**src/rtl/gshare_predictor.sv**
```systemverilog
// Global-history branch direction predictor: saturating counters indexed by PC xor a speculative GHR,
// with a one-cycle registered prediction and checkpoint-based GHR recovery on mispredict.
module gshare_predictor #(
  parameter int INDEX_WIDTH   = 6,
  parameter int HISTORY_WIDTH = 6,
  parameter int COUNTER_WIDTH = 2,
  parameter int USE_GSHARE    = 1
) (
  input  logic                     clk,
  input  logic                     rst,
  input  logic                     rdy,
  input  logic                     query,
  input  logic [31:0]              query_pc,
  output logic                     predict_valid,
  output logic                     predict_result,
  output logic [INDEX_WIDTH-1:0]   predict_index,
  output logic [HISTORY_WIDTH-1:0] predict_history,
  input  logic                     update,
  input  logic [INDEX_WIDTH-1:0]   update_index,
  input  logic                     update_result,
  input  logic                     update_mispredict,
  input  logic [HISTORY_WIDTH-1:0] update_history
);

  localparam int ENTRIES = 1 << INDEX_WIDTH;
  localparam logic [COUNTER_WIDTH-1:0] INIT =
    (COUNTER_WIDTH == 1) ? '0 : COUNTER_WIDTH'((1 << (COUNTER_WIDTH - 1)) - 1);

  logic [COUNTER_WIDTH-1:0] counters [ENTRIES];
  logic [HISTORY_WIDTH-1:0] ghr;

  logic [INDEX_WIDTH-1:0]   pc_bits;
  logic [INDEX_WIDTH-1:0]   query_idx;
  logic [COUNTER_WIDTH-1:0] query_ctr;
  logic                     pred_bit;
  logic                     recover;
  logic                     accept;
  logic                     unused_bits;

  function automatic logic [COUNTER_WIDTH-1:0] sat_step(
    input logic [COUNTER_WIDTH-1:0] c,
    input logic                     up
  );
    if (up) return (&c) ? c : c + COUNTER_WIDTH'(1);
    else    return (|c) ? c - COUNTER_WIDTH'(1) : c;
  endfunction

  // Truncating cast drops the oldest bit; also covers the single-bit history case.
  function automatic logic [HISTORY_WIDTH-1:0] shift_hist(
    input logic [HISTORY_WIDTH-1:0] h,
    input logic                     b
  );
    return HISTORY_WIDTH'({h, b});
  endfunction

  assign pc_bits   = query_pc[INDEX_WIDTH:1];
  assign query_idx = (USE_GSHARE != 0) ? (pc_bits ^ INDEX_WIDTH'(ghr)) : pc_bits;
  assign query_ctr = counters[query_idx];
  assign pred_bit  = query_ctr[COUNTER_WIDTH-1];
  assign recover   = update & update_mispredict;
  assign accept    = query & ~recover;

  assign unused_bits = ^{query_pc[31:INDEX_WIDTH+1], query_pc[0], update_history[HISTORY_WIDTH-1]};

  // Stage boundary: table read at query -> registered prediction outputs
  always_ff @(posedge clk) begin
    if (rst) begin
      for (int i = 0; i < ENTRIES; i++) counters[i] <= INIT;
      ghr             <= '0;
      predict_valid   <= 1'b0;
      predict_result  <= 1'b0;
      predict_index   <= '0;
      predict_history <= '0;
    end else if (rdy) begin
      if (update) counters[update_index] <= sat_step(counters[update_index], update_result);
      if (recover)     ghr <= shift_hist(update_history, update_result);
      else if (accept) ghr <= shift_hist(ghr, pred_bit);
      predict_valid <= accept;
      if (accept) begin
        predict_result  <= pred_bit;
        predict_index   <= query_idx;
        predict_history <= ghr;
      end
    end
  end

endmodule

```
**config.mk**
```make
export PLATFORM = asap7
export DESIGN_NAME = gshare_predictor
export DESIGN_NICKNAME = d
export VERILOG_FILES = /design/src/rtl/gshare_predictor.sv
export SDC_FILE = /design/constraint.sdc
export NUM_CORES = 1
export LEC_CHECK = 0
export BUFFER_PORTS_ARGS = -buffer_cell BUFx4_ASAP7_75t_R
export CAP_MARGIN = 20
export CORE_MARGIN = 1
export CORE_UTILIZATION = 47
export CORNER = TC
export CTS_CLUSTER_SIZE = 20
export DETAILED_ROUTE_END_ITERATION = 10
export PLACE_DENSITY = 0.71
export SYNTH_ARGS = -nofsm -noshare
export SYNTH_HDL_FRONTEND = slang
export SYNTH_SLANG_ARGS = --single-unit
```
**constraint.sdc**
```tcl
# times in ps, capacitances in fF
create_clock -name clk -period 400 [get_ports clk]
set_input_delay 60 -clock clk [delete_from_list [all_inputs] [get_ports clk]]
set_output_delay 60 -clock clk [all_outputs]
set_load 5 [all_outputs]
```
Word-level counts from Yosys, hierarchy flattened

Memory sizes are Yosys's and may differ from the RTL's.
Index checks and enable logic that the tools add are counted.

Flip-flop bits (word level): 20
RAM bits: 128
Bits of input ports: 51
Output and inout bits: 14
Memories: 1

Add/subtract/negate cells: 2
Mux-type cells: 17
Bitwise logic cells: 4
Reductions and logical operators: 6

Memories:

| memory   | depth | bits a word | read ports | clocked after memory_dff | wr ports | line | source |
|---|---|---|---|---|---|---|---|
| counters | 64    | 2           | 2          | 0                        | 64       | 29   | `logic [COUNTER_WIDTH-1:0] counters [ENTRIES];` |

Operators by type and width:

| cell                | count |
|---|---|
| $mux 6              | 3 |
| $mux 2              | 7 |
| $mux 1              | 7 |
| $reduce_and 2->1    | 3 |
| $xor 6x6->6         | 1 |
| $reduce_or 2->1     | 2 |
| $add 2x1->2 const B | 1 |
| $and 1x1->1         | 2 |
| $reduce_bool 2->1   | 1 |
| $sub 2x1->2 const B | 1 |
| $not 1->1           | 1 |

Depth between registers and ports, before layout

Gate-level depths: netlist of the first run.
An unclocked memory read counts as a cell.

Word-level depth: 8
Gate-level depth with buffers: 12

Least setup slack after synthesis of the first run

OpenSTA, ideal clock, no wires.

Kind: input-to-reg
From: input update_index[2]
To: memory counters[16][1]
Arrival: 374.4 ps
Slack: 19.9 ps
Stages: 11
Buffers on the path: 3
Cells stage by stage: BUFx6f > BUFx6f > NOR2x1 > AO22x1 > AO32x1 > OR3x1 > AO222x2 > OR3x1 > MAJx3 > BUFx6f > AO21x2

RTL lines:

| item               | line | source |
|---|---|---|
| start: declaration | 19   | `input logic [INDEX_WIDTH-1:0] update_index,` |
| end: declaration   | 29   |  |

==> metrics.txt, run 1 <==
# TYPE chip_impl_metric gauge
chip_impl_info{name="outcome",value="finished, final reports clean"} 1
chip_impl_metric{name="overall_overflow_remaining_after_global_route",unit=""} 0
chip_impl_metric{name="slew_headroom",unit=""} 0.2881
chip_impl_info{name="synth_common_cells",value="164 x INVx1_ASAP7_75t_R, 148 x DFFHQNx1_ASAP7_75t_R, 104 x OR3x1_ASAP7_75t_R"} 1
chip_impl_info{name="timing.critical_path.from_type",value="register"} 1
chip_impl_info{name="setup_repair_after_global_routing_missed_its_margin",value="no"} 1
chip_impl_metric{name="m4RoutedLength",unit="um"} 313
chip_impl_metric{name="synthToLayoutAreaGrowth",unit="%"} 12.36
chip_impl_metric{name="final_min_period_over_clock_period",unit=""} 0.9374
chip_impl_metric{name="postRouteWirelength",unit="um"} 2997
chip_impl_metric{name="post_layout_nonfiller_instances",unit=""} 1235
chip_impl_metric{name="final-seq-area",unit="um2"} 43.16
chip_impl_info{name="crit_family",value="simple AND/OR/NAND/NOR gates"} 1
chip_impl_info{name="netlist_top_cells_area",value="DFFHQNx1_ASAP7_75t_R 35%, OA21x2_ASAP7_75t_R 8.4%, OR3x1_ASAP7_75t_R 7.3%"} 1
chip_impl_metric{name="clock_latency",unit="ps"} 87
chip_impl_metric{name="synthesis.instances",unit=""} 1043
chip_impl_metric{name="detail_route.vias_per_cell",unit=""} 7.914
chip_impl_metric{name="synth.cell_area",unit="um2"} 124.5
chip_impl_metric{name="syn-num-nets",unit=""} 1094
chip_impl_metric{name="drc",unit=""} 0
chip_impl_metric{name="first_pass_grt_wire_length",unit="um"} 4558
chip_impl_metric{name="actual_transition_at_the_worst_max_transition_pin",unit="ps"} 227.8
chip_impl_metric{name="highest_clock_rate",unit="GHz"} 2.667
chip_impl_metric{name="cts_max_path_buffers",unit=""} 2
chip_impl_metric{name="largest_net_degree_at_the_start_of_global_routing",unit=""} 70
chip_impl_metric{name="report.final.setup_viol",unit=""} 0
chip_impl_metric{name="vias",unit=""} 9774
chip_impl_info{name="holdCritPathClass",value="primary input to register"} 1
chip_impl_metric{name="first_global_vias",unit=""} 8609
chip_impl_metric{name="num_cts_buffers",unit=""} 17
chip_impl_metric{name="max_cap_violations",unit=""} 0
chip_impl_metric{name="synth-seq-area-share",unit=""} 0.3466
chip_impl_metric{name="post-place-cells",unit=""} 1203
chip_impl_metric{name="die_y",unit="um"} 18.28
chip_impl_metric{name="core",unit="um2"} 258.1
chip_impl_metric{name="place.detailed.hpwl",unit="um"} 2110
chip_impl_metric{name="leakagePower",unit="uW"} 0.1384
chip_impl_metric{name="clk_transition_reported_paths",unit="ps"} 18
chip_impl_info{name="crit_path_cell_trace",value="NAND2x1, OA211x2, OR3x1, OA21x2, OR4x1, OR4x1, MAJx3, BUFx6f, AO21x2"} 1
chip_impl_metric{name="wire_per_inst",unit="um"} 2.427
chip_impl_metric{name="drt_first_iter_violations",unit=""} 282
chip_impl_metric{name="hold_violations",unit=""} 0
chip_impl_metric{name="m2Wirelength",unit="um"} 1141
chip_impl_info{name="end_kind",value="register"} 1
chip_impl_metric{name="cp.required",unit="ps"} 480
chip_impl_metric{name="fp.dieW",unit="um"} 18.28
chip_impl_info{name="synthMostInstantiatedCell",value="INVx1_ASAP7_75t_R"} 1
chip_impl_metric{name="synth_area_per_cell",unit="um2"} 0.1194
chip_impl_metric{name="htree_levels",unit=""} 4
chip_impl_metric{name="final.fill_count",unit=""} 1390
chip_impl_metric{name="grt.total_usage",unit=""} 0.1066
chip_impl_metric{name="gp_routability_congestion",unit=""} 0.5802
chip_impl_metric{name="fp-row-count",unit=""} 59
chip_impl_info{name="setup.worst_path.class",value="register to register"} 1
chip_impl_metric{name="post-cts-setup-buffers",unit=""} 0
chip_impl_metric{name="start_util",unit=""} 0.4825
chip_impl_metric{name="detailedRoute.firstPassIterationCount",unit=""} 4
chip_impl_metric{name="post-route-util",unit=""} 0.5422
chip_impl_info{name="critPathSlowestCell",value="DFFHQNx1_ASAP7_75t_R"} 1
chip_impl_metric{name="m3_wirelength",unit="um"} 1491
chip_impl_metric{name="period_minus_slack",unit="ps"} 375.0
chip_impl_metric{name="portBuffers",unit=""} 37
chip_impl_metric{name="yosysUniqueCellTypes",unit=""} 39
chip_impl_metric{name="vdd_ir_drop_max",unit="V"} 0.004383
chip_impl_metric{name="crit_arrival",unit="ps"} 455
chip_impl_info{name="synth_top_area_cell",value="DFFHQNx1_ASAP7_75t_R"} 1
chip_impl_metric{name="ant_nets",unit=""} 0
chip_impl_info{name="synth_top_flop_cell",value="DFFHQNx1_ASAP7_75t_R"} 1
chip_impl_metric{name="yosysTopAreaCellShare",unit=""} 0.3466
chip_impl_metric{name="multiInputGateArea",unit="um2"} 67.61
chip_impl_info{name="cpMostUsedCell",value="OR4x1_ASAP7_75t_R"} 1
chip_impl_metric{name="critPathMaxFanout",unit=""} 15
chip_impl_metric{name="nets",unit=""} 1155
chip_impl_metric{name="design.die.area",unit="um2"} 334.0
chip_impl_metric{name="maxSlewViolCount",unit=""} 0
chip_impl_metric{name="post_cts.resized_instances",unit=""} 0
chip_impl_metric{name="worst-path-buf-inv",unit=""} 1
chip_impl_info{name="clock_tree.root_cell",value="BUFx4_ASAP7_75t_R"} 1
chip_impl_metric{name="pwr_density_cell",unit="nW/um2"} 8166
chip_impl_metric{name="layout_cell_share_with_drive_strength_beyond_1",unit=""} 0.3563
chip_impl_metric{name="ioPinCount",unit=""} 65
chip_impl_metric{name="final.setup_skew",unit="ps"} 6.846
chip_impl_metric{name="yosys_warnings",unit=""} 1
chip_impl_metric{name="diodes",unit=""} 0
chip_impl_metric{name="post_synthesis_async_set_or_reset_flop_share",unit=""} 0
chip_impl_metric{name="ys_ff_latch",unit=""} 148
chip_impl_metric{name="cts_sinks",unit=""} 148
chip_impl_metric{name="ctsHoldBuffers",unit=""} 0
chip_impl_metric{name="critPathMaxStageDelay",unit="ps"} 67
chip_impl_info{name="cts_tree",value="built"} 1
-- power breakdown --
group          leakage, uW  internal (uW)  switching [uW]
clock              0.00933            292             203
combinational       0.0970           85.8             112
sequential          0.0320            445            4.12
-- path summary, 6_finish.rpt --
path                        start         endpoint  slack, ps  cells after the start
hold reg to reg   counters[28][0]  counters[28][0]         65                      2
setup / recovery  counters[17][1]  counters[21][1]         25                      9
hold / removal                rdy    predict_valid         18                      3
setup reg to reg  counters[17][1]  counters[21][1]         25                      9
-- metrics by stage --
stage / setup WS [ps] / instance area, um2 / power, uW / hold slack (ps) / setup TNS, ps
6_report: 25.03 / 139.9 / 1143 / 18.35 / 0
5_1_grt: 17.24 / 139.9 / 1163 / 15.41 / 0
4_1_cts: 26.41 / 139.9 / 1142 / 17.04 / 0
3_5_place_dp: -19.49 / 132.8 / 660.3 / 65.13 / -2070
3_3_place_gp: -18.94 / 132.8 / 660.1 / 64.46 / -1977
2_1_floorplan: 19.92 / 124.5 / 617.8 / 63.21 / 0
-- layout by cell type, fill, tap and decap left out, types with 3 or more instances in the layout --
master	n
AO32x1_ASAP7_75t_R	9
INVx2_ASAP7_75t_R	3
DFFHQNx1_ASAP7_75t_R	148
AO21x1_ASAP7_75t_R	51
BUFx3_ASAP7_75t_R	62
OR4x1_ASAP7_75t_R	15
BUFx6f_ASAP7_75t_R	13
BUFx4_ASAP7_75t_R	38
AOI211x1_ASAP7_75t_R	6
OA33x2_ASAP7_75t_R	8
NAND3x1_ASAP7_75t_R	18
OAI22x1_ASAP7_75t_R	10
BUFx10_ASAP7_75t_R	17
OR2x2_ASAP7_75t_R	25
AND4x1_ASAP7_75t_R	5
INVx1_ASAP7_75t_R	163
OR3x1_ASAP7_75t_R	104
OA22x2_ASAP7_75t_R	4
AO22x1_ASAP7_75t_R	6
NAND2x1_ASAP7_75t_R	90
XOR2x2_ASAP7_75t_R	5
INVx3_ASAP7_75t_R	3
AOI21x1_ASAP7_75t_R	4
AO21x2_ASAP7_75t_R	6
OA21x2_ASAP7_75t_R	103
OAI21x1_ASAP7_75t_R	25
OA211x2_ASAP7_75t_R	73
XNOR2x2_ASAP7_75t_R	4
AO221x1_ASAP7_75t_R	3
AND3x1_ASAP7_75t_R	45
BUFx24_ASAP7_75t_R	4
AND2x2_ASAP7_75t_R	15
NOR2x1_ASAP7_75t_R	14
-- tightest hold or removal path: stages --
cell and delay [ps]:
BUFx4_ASAP7_75t_R 23, NOR2x1_ASAP7_75t_R 11, OA21x2_ASAP7_75t_R 23
-- state kept, by name (all words and copies together) (netlist names) --
signal / cells
counters: 128
ghr: 6
predict_history: 6
predict_index: 6
predict_result: 1
predict_valid: 1
-- final cells by class --
type,instances,share of cell area
Clock buffer,21,0.03657
Clock inverter,11,0.01428
Inverter,166,0.05220
Multi-Input combinational cell,658,0.4832
Sequential cell,148,0.3084
Tap cell,118,0.02459
Timing Repair Buffer,113,0.08075
-- cells by family (layout without fill, tap and decap cells) --
logic type,after synthesis,count (layout),share of synthesized area
flip-flops,148,148,0.3466
buffers and inverters,237,311,0.1105
AND/OR/NAND/NOR,335,335,0.2502
AO/OA/AOI/OAI,312,312,0.2788
XOR/XNOR,9,9,0.01159
adder cells (fa/ha/maj),2,2,0.002342
-- routing by layer --
layer	vias to the layer above	GRT usage	part of all wire
M4	55	0.02213	0.10
M1	3703	-	-
M2	5405	0.2563	0.38
M5	3	0.01809	0.015
M6	0	0	0.0013
M7	-	0	0
M3	608	0.2200	0.50
No activity file was read; power rests on OpenSTA's default activity.
==> inputs of run 2 (changes only) <==
--- a/config.mk
+++ b/config.mk
@@ -13,6 +13,8 @@
 export CTS_CLUSTER_SIZE = 20
 export DETAILED_ROUTE_END_ITERATION = 10
 export PLACE_DENSITY = 0.71
+export REMOVE_ABC_BUFFERS = 1
 export SYNTH_ARGS = -nofsm -noshare
 export SYNTH_HDL_FRONTEND = slang
 export SYNTH_SLANG_ARGS = --single-unit
+export TNS_END_PERCENT = 5
==> metrics.txt, run 2 (synthesis gave the netlist of run 1 again) <==
# TYPE chip_impl_metric gauge
chip_impl_info{name="setup_repair_after_global_routing_missed_its_margin",value="no"} 1
chip_impl_info{name="clock_tree.root_cell",value="BUFx4_ASAP7_75t_R"} 1
chip_impl_metric{name="placed_area",unit="um2"} 133.0
chip_impl_metric{name="leakagePower",unit="uW"} 0.1369
chip_impl_metric{name="clk_transition_reported_paths",unit="ps"} 15
chip_impl_info{name="worstReg2RegStart",value="counters[17][1]"} 1
chip_impl_info{name="timing.critical_path.from_type",value="register"} 1
chip_impl_info{name="grt.busiest_layer",value="M2"} 1
chip_impl_metric{name="detailedRoute.firstPassIterationCount",unit=""} 4
chip_impl_info{name="largest-register",value="counters"} 1
chip_impl_metric{name="power.total",unit="uW"} 1075
chip_impl_info{name="min_delay_startpoint",value="rdy"} 1
chip_impl_metric{name="detail_route.vias_per_cell",unit=""} 7.942
chip_impl_metric{name="wire_per_inst",unit="um"} 2.477
chip_impl_metric{name="portBuffers",unit=""} 37
chip_impl_metric{name="ctsHoldBuffers",unit=""} 0
chip_impl_metric{name="pwr_density_cell",unit="nW/um2"} 7778
chip_impl_metric{name="ioPinCount",unit=""} 65
chip_impl_metric{name="finish.instance_area",unit="um2"} 138.2
chip_impl_metric{name="maxSlewViolCount",unit=""} 0
chip_impl_metric{name="post-cts-setup-buffers",unit=""} 0
chip_impl_metric{name="place.detailed.hpwl",unit="um"} 2122
chip_impl_metric{name="clock_latency",unit="ps"} 88
chip_impl_metric{name="first_pass_grt_wire_length",unit="um"} 4624
chip_impl_metric{name="groute.layer.m4.usage",unit=""} 0.02835
chip_impl_metric{name="placement.setup.worst_slack",unit="ps"} -26.00
chip_impl_metric{name="core",unit="um2"} 258.1
chip_impl_info{name="outcome",value="finished, final reports clean"} 1
chip_impl_metric{name="max_cap_violations",unit=""} 0
chip_impl_metric{name="start_util",unit=""} 0.4825
chip_impl_metric{name="layout_cell_share_with_drive_strength_beyond_1",unit=""} 0.3546
chip_impl_info{name="r2r-end",value="counters[55][1]"} 1
chip_impl_metric{name="cts_max_path_buffers",unit=""} 2
chip_impl_info{name="setup.worst_path.class",value="register to register"} 1
chip_impl_metric{name="largest_net_degree_at_the_start_of_global_routing",unit=""} 82
chip_impl_metric{name="num_cts_buffers",unit=""} 17
chip_impl_metric{name="largest_register_ff_count",unit=""} 128
chip_impl_metric{name="worst_slack",unit="ps"} 27.49
chip_impl_metric{name="grtUsagem3",unit=""} 0.2174
chip_impl_metric{name="diodes",unit=""} 0
chip_impl_info{name="hold-path-endpoint",value="predict_valid"} 1
chip_impl_info{name="most-common-layout-cells",value="163 x INVx1_ASAP7_75t_R, 148 x DFFHQNx1_ASAP7_75t_R, 104 x OR3x1_ASAP7_75t_R"} 1
chip_impl_metric{name="cp.required",unit="ps"} 478
chip_impl_metric{name="fp-row-count",unit=""} 59
chip_impl_metric{name="drt_first_iter_violations",unit=""} 255
chip_impl_metric{name="die_y",unit="um"} 18.28
chip_impl_info{name="cts_tree",value="built"} 1
chip_impl_info{name="end_kind",value="register"} 1
chip_impl_metric{name="vias",unit=""} 9785
chip_impl_metric{name="m2_usage",unit=""} 0.2658
chip_impl_metric{name="first_global_vias",unit=""} 8525
chip_impl_metric{name="overall_overflow_remaining_after_global_route",unit=""} 0
chip_impl_metric{name="slew_headroom",unit=""} 0.1465
chip_impl_metric{name="timing.reg2reg.worst_path_depth",unit=""} 9
chip_impl_metric{name="whs",unit="ps"} 16.07
chip_impl_metric{name="synthToLayoutAreaGrowth",unit="%"} 10.96
chip_impl_metric{name="final.setup_skew",unit="ps"} 8.450
chip_impl_info{name="holdCritPathClass",value="primary input to register"} 1
chip_impl_metric{name="ant_nets",unit=""} 0
chip_impl_metric{name="period_minus_slack",unit="ps"} 372.5
chip_impl_metric{name="final_min_period_over_clock_period",unit=""} 0.9313
chip_impl_metric{name="hold_violations",unit=""} 0
chip_impl_info{name="layout_commonest_cell",value="INVx1_ASAP7_75t_R"} 1
chip_impl_metric{name="fp.dieW",unit="um"} 18.28
chip_impl_metric{name="vdd_ir_drop_max",unit="V"} 0.004338
chip_impl_metric{name="htree_levels",unit=""} 4
chip_impl_metric{name="grt.total_usage",unit=""} 0.1083
chip_impl_metric{name="report.final.setup_viol",unit=""} 0
chip_impl_metric{name="actual_transition_at_the_worst_max_transition_pin",unit="ps"} 273.1
chip_impl_metric{name="setup_total_negative_slack",unit="ps"} 0
chip_impl_metric{name="post_cts.resized_instances",unit=""} 0
chip_impl_metric{name="critPathMaxFanout",unit=""} 18
chip_impl_metric{name="nets",unit=""} 1154
chip_impl_metric{name="crit_arrival",unit="ps"} 451
chip_impl_metric{name="cts_sinks",unit=""} 148
chip_impl_metric{name="highest_clock_rate",unit="GHz"} 2.684
chip_impl_metric{name="hold_path_depth",unit=""} 3
chip_impl_metric{name="timing.reg2reg.setup_slack",unit="ps"} 27
chip_impl_metric{name="postRouteWirelength",unit="um"} 3052
chip_impl_metric{name="gp_routability_congestion",unit=""} 0.5999
chip_impl_metric{name="drc",unit=""} 0
chip_impl_metric{name="design.die.area",unit="um2"} 334.0
## run 2: critical path, stage by stage, from the launching register on
cell and delay [ps]:
DFFHQNx1_ASAP7_75t_R 66, NAND2x1_ASAP7_75t_R 13, OA211x2_ASAP7_75t_R 38, OR3x1_ASAP7_75t_R 30
OA21x2_ASAP7_75t_R 26, OR4x1_ASAP7_75t_R 37, OR4x1_ASAP7_75t_R 47, MAJx3_ASAP7_75t_R 47
BUFx6f_ASAP7_75t_R 29, OA21x2_ASAP7_75t_R 28
## run 2: final cells by class
class                      instances  area (um2)
inverter                         166       7.305
tap                              118       3.441
timing repair buffer             112       11.45
multi-input combinational        658       67.61
sequential                       148       43.16
clock buffer                      25       4.797
fill                            1312       119.9
clock inverter                     5      0.4228
## run 2: worst max path at each step
stage | start | endpoint | slack, ps | cells after the start
floorplan | rst | counters[19][0] | -84 | 6
global placement | update_index[0] | counters[24][1] | -23 | 11
detailed placement | update_index[0] | counters[25][1] | -26 | 11
CTS | counters[17][1] | counters[24][1] | 31 | 9
global route | counters[17][1] | counters[24][1] | 21 | 9
finish | counters[17][1] | counters[55][1] | 27 | 9
## run 2: report_power, final
part / switching (uW) / leakage [uW] / internal, uW
combinational: 113 / 0.0973 / 85.6
clock: 175 / 0.00756 / 251
sequential: 4.11 / 0.0320 / 446
## run 2: metal layers
metal | part of all wire | vias up | routed length [um]
M4 | 0.13 | 40 | 385
M7 | 0 | - | 0
M6 | 0 | 0 | 0
M2 | 0.38 | 5307 | 1165
M3 | 0.48 | 739 | 1466
M5 | 0.011 | 0 | 35
M1 | - | 3699 | -
## run 2: metrics by stage
step / cells / util
after floorplan: 972 / -
final: 1232 / 0.5354
after detailed placement: 1202 / 0.5152
after CTS: 1232 / 0.5354
after global placement: 1202 / 0.5152
after global routing: 1232 / 0.5354
==> inputs of run 3 (changes only) <==
--- a/config.mk
+++ b/config.mk
@@ -7,12 +7,12 @@
 export LEC_CHECK = 0
 export BUFFER_PORTS_ARGS = -buffer_cell BUFx4_ASAP7_75t_R
 export CAP_MARGIN = 20
-export CORE_MARGIN = 1
-export CORE_UTILIZATION = 47
+export CORE_MARGIN = 1.5
+export CORE_UTILIZATION = 35
 export CORNER = TC
 export CTS_CLUSTER_SIZE = 20
 export DETAILED_ROUTE_END_ITERATION = 10
-export PLACE_DENSITY = 0.71
+export PLACE_DENSITY = 0.57
 export REMOVE_ABC_BUFFERS = 1
 export SYNTH_ARGS = -nofsm -noshare
 export SYNTH_HDL_FRONTEND = slang
==> metrics.txt, run 3 (synthesis gave the netlist of run 1 again) <==
# TYPE chip_impl_metric gauge
chip_impl_metric{name="worst_slack",unit="ps"} 26.25
chip_impl_info{name="outcome",value="finished, final reports clean"} 1
chip_impl_metric{name="core",unit="um2"} 351.1
chip_impl_info{name="setup_repair_after_global_routing_missed_its_margin",value="no"} 1
chip_impl_metric{name="htree_levels",unit=""} 4
chip_impl_metric{name="report.final.setup_viol",unit=""} 0
chip_impl_metric{name="first_global_vias",unit=""} 8512
chip_impl_metric{name="p_int",unit="uW"} 860.6
chip_impl_metric{name="cts_max_path_buffers",unit=""} 2
chip_impl_metric{name="start_util",unit=""} 0.3547
chip_impl_metric{name="vdd_ir_drop_max",unit="V"} 0.003277
chip_impl_metric{name="gp_routability_congestion",unit=""} 0.5899
chip_impl_metric{name="final_min_period_over_clock_period",unit=""} 0.9344
chip_impl_metric{name="cts_sinks",unit=""} 148
chip_impl_info{name="holdCritPathClass",value="primary input to register"} 1
chip_impl_metric{name="placed_area",unit="um2"} 133.2
chip_impl_info{name="end_kind",value="register"} 1
chip_impl_info{name="most-common-layout-cells",value="163 x INVx1_ASAP7_75t_R, 148 x DFFHQNx1_ASAP7_75t_R, 104 x OR3x1_ASAP7_75t_R"} 1
chip_impl_metric{name="ioPinCount",unit=""} 65
chip_impl_metric{name="p_clk_frac",unit=""} 0.444
chip_impl_metric{name="placement.setup.worst_slack",unit="ps"} -24.44
chip_impl_metric{name="post_cts.resized_instances",unit=""} 0
chip_impl_metric{name="leakagePower",unit="uW"} 0.1386
chip_impl_metric{name="max_cap_violations",unit=""} 0
chip_impl_metric{name="largest_register_ff_count",unit=""} 128
chip_impl_metric{name="place.detailed.hpwl",unit="um"} 2293
chip_impl_metric{name="clk_transition_reported_paths",unit="ps"} 16
chip_impl_info{name="clock_tree.root_cell",value="BUFx4_ASAP7_75t_R"} 1
chip_impl_metric{name="drc",unit=""} 0
chip_impl_metric{name="detail_route.vias_per_cell",unit=""} 7.701
chip_impl_metric{name="first_pass_grt_wire_length",unit="um"} 4861
chip_impl_info{name="largest-register",value="counters"} 1
chip_impl_metric{name="largest_net_degree_at_the_start_of_global_routing",unit=""} 82
chip_impl_metric{name="grt.total_usage",unit=""} 0.08178
chip_impl_metric{name="overall_overflow_remaining_after_global_route",unit=""} 0
chip_impl_metric{name="slew_headroom",unit=""} 0.3009
chip_impl_metric{name="setup_total_negative_slack",unit="ps"} 0
chip_impl_metric{name="pwr_density_cell",unit="nW/um2"} 8334
chip_impl_metric{name="portBuffers",unit=""} 37
chip_impl_metric{name="die_y",unit="um"} 21.86
chip_impl_metric{name="period_minus_slack",unit="ps"} 373.7
chip_impl_metric{name="diodes",unit=""} 0
chip_impl_metric{name="design.die.area",unit="um2"} 477.9
chip_impl_metric{name="ant_nets",unit=""} 0
chip_impl_metric{name="highest_clock_rate",unit="GHz"} 2.676
chip_impl_metric{name="actual_transition_at_the_worst_max_transition_pin",unit="ps"} 223.7
chip_impl_metric{name="post-cts-setup-buffers",unit=""} 0
chip_impl_metric{name="postRouteWirelength",unit="um"} 3280
chip_impl_metric{name="netsw",unit="uW"} 304.2
chip_impl_metric{name="layout_cell_share_with_drive_strength_beyond_1",unit=""} 0.3546
chip_impl_metric{name="vias",unit=""} 9642
chip_impl_metric{name="fp.dieW",unit="um"} 21.86
chip_impl_metric{name="maxSlewViolCount",unit=""} 0
chip_impl_metric{name="critPathMaxFanout",unit=""} 42
chip_impl_metric{name="p_sw_frac",unit=""} 0.2612
chip_impl_metric{name="fp-row-count",unit=""} 69
chip_impl_metric{name="crit_arrival",unit="ps"} 456
chip_impl_metric{name="drt_first_iter_violations",unit=""} 232
chip_impl_metric{name="nets",unit=""} 1152
chip_impl_metric{name="num_cts_buffers",unit=""} 17
chip_impl_info{name="layout_commonest_cell",value="INVx1_ASAP7_75t_R"} 1
chip_impl_info{name="cts_tree",value="built"} 1
chip_impl_metric{name="finish.instance_area",unit="um2"} 139.8
chip_impl_info{name="setup.worst_path.class",value="register to register"} 1
chip_impl_metric{name="hold_violations",unit=""} 0
chip_impl_metric{name="final.setup_skew",unit="ps"} 6.353
chip_impl_metric{name="cp.required",unit="ps"} 483
chip_impl_metric{name="power.share.sequential",unit=""} 0.386
chip_impl_metric{name="ctsHoldBuffers",unit=""} 0
chip_impl_metric{name="combinationalPowerShare",unit=""} 0.170
chip_impl_metric{name="wire_per_inst",unit="um"} 2.620
chip_impl_metric{name="synthToLayoutAreaGrowth",unit="%"} 12.25
chip_impl_metric{name="detailedRoute.firstPassIterationCount",unit=""} 4
chip_impl_metric{name="clock_latency",unit="ps"} 86
chip_impl_info{name="timing.critical_path.from_type",value="register"} 1
-- run 3: cell types whose count changed in the layout (fill, tap and decap cells not counted), sizes merged --
cell  before  now
BUF      137  136
INV      171  172
-- run 3: critical path, stage by stage, from the launching register on --
cell and delay [ps]:
DFFHQNx1_ASAP7_75t_R 68, XNOR2x2_ASAP7_75t_R 49, BUFx6f_ASAP7_75t_R 34, OA211x2_ASAP7_75t_R 53, OA33x2_ASAP7_75t_R 41, AO21x1_ASAP7_75t_R 27
AND3x1_ASAP7_75t_R 20, OR2x2_ASAP7_75t_R 25, AO221x1_ASAP7_75t_R 30
-- run 3: metal layers --
layer | routed length, um | vias up | share of wire | GRT usage
M7 | 0 | - | 0 | 0
M6 | 0 | 0 | 0 | 0
M5 | 38 | 0 | 0.012 | 0.01178
M4 | 327 | 40 | 0.10 | 0.02536
M3 | 1520 | 557 | 0.46 | 0.1558
M2 | 1393 | 5348 | 0.42 | 0.2048
M1 | - | 3697 | - | -
-- run 3: path summary, 6_finish.rpt --
path | from | cells past startpoint | slack [ps] | to
min | rdy | 3 | 18 | predict_valid
max | ghr[0] | 8 | 26 | ghr[0]
max reg2reg | ghr[0] | 8 | 26 | ghr[0]
min reg2reg | counters[28][0] | 2 | 65 | counters[28][0]
-- run 3: power groups by stage --
stage	clock (uW)	sequential [uW]	combinational, uW
finish	517	450	198
global route	536	449	206
CTS	522	450	197
detailed placement	0	465	197
global placement	0	465	197
floorplan	0	464	121
-- run 3: area by class of cell --
type	instances	area, um2
Tap cell	138	4.024
Multi-Input combinational cell	658	67.61
Clock inverter	6	0.4811
Sequential cell	148	43.16
Timing Repair Buffer	110	11.10
Inverter	166	7.305
Fill cell	1774	211.3
Clock buffer	26	6.109
-- run 3: metrics by stage --
| step | power [uW] | hold WS [ps] | util | instances |
|---|---|---|---|---|
| detailed placement | 661.2 | 65.46 | 0.3793 | 1220 |
| floorplan | 584.9 | 55.69 | - | 972 |
| global route | 1191 | 12.15 | 0.3981 | 1252 |
| finish | 1165 | 18.16 | 0.3981 | 1252 |
| global placement | 661.6 | 65.58 | 0.3793 | 1220 |
| CTS | 1169 | 15.50 | 0.3981 | 1252 |
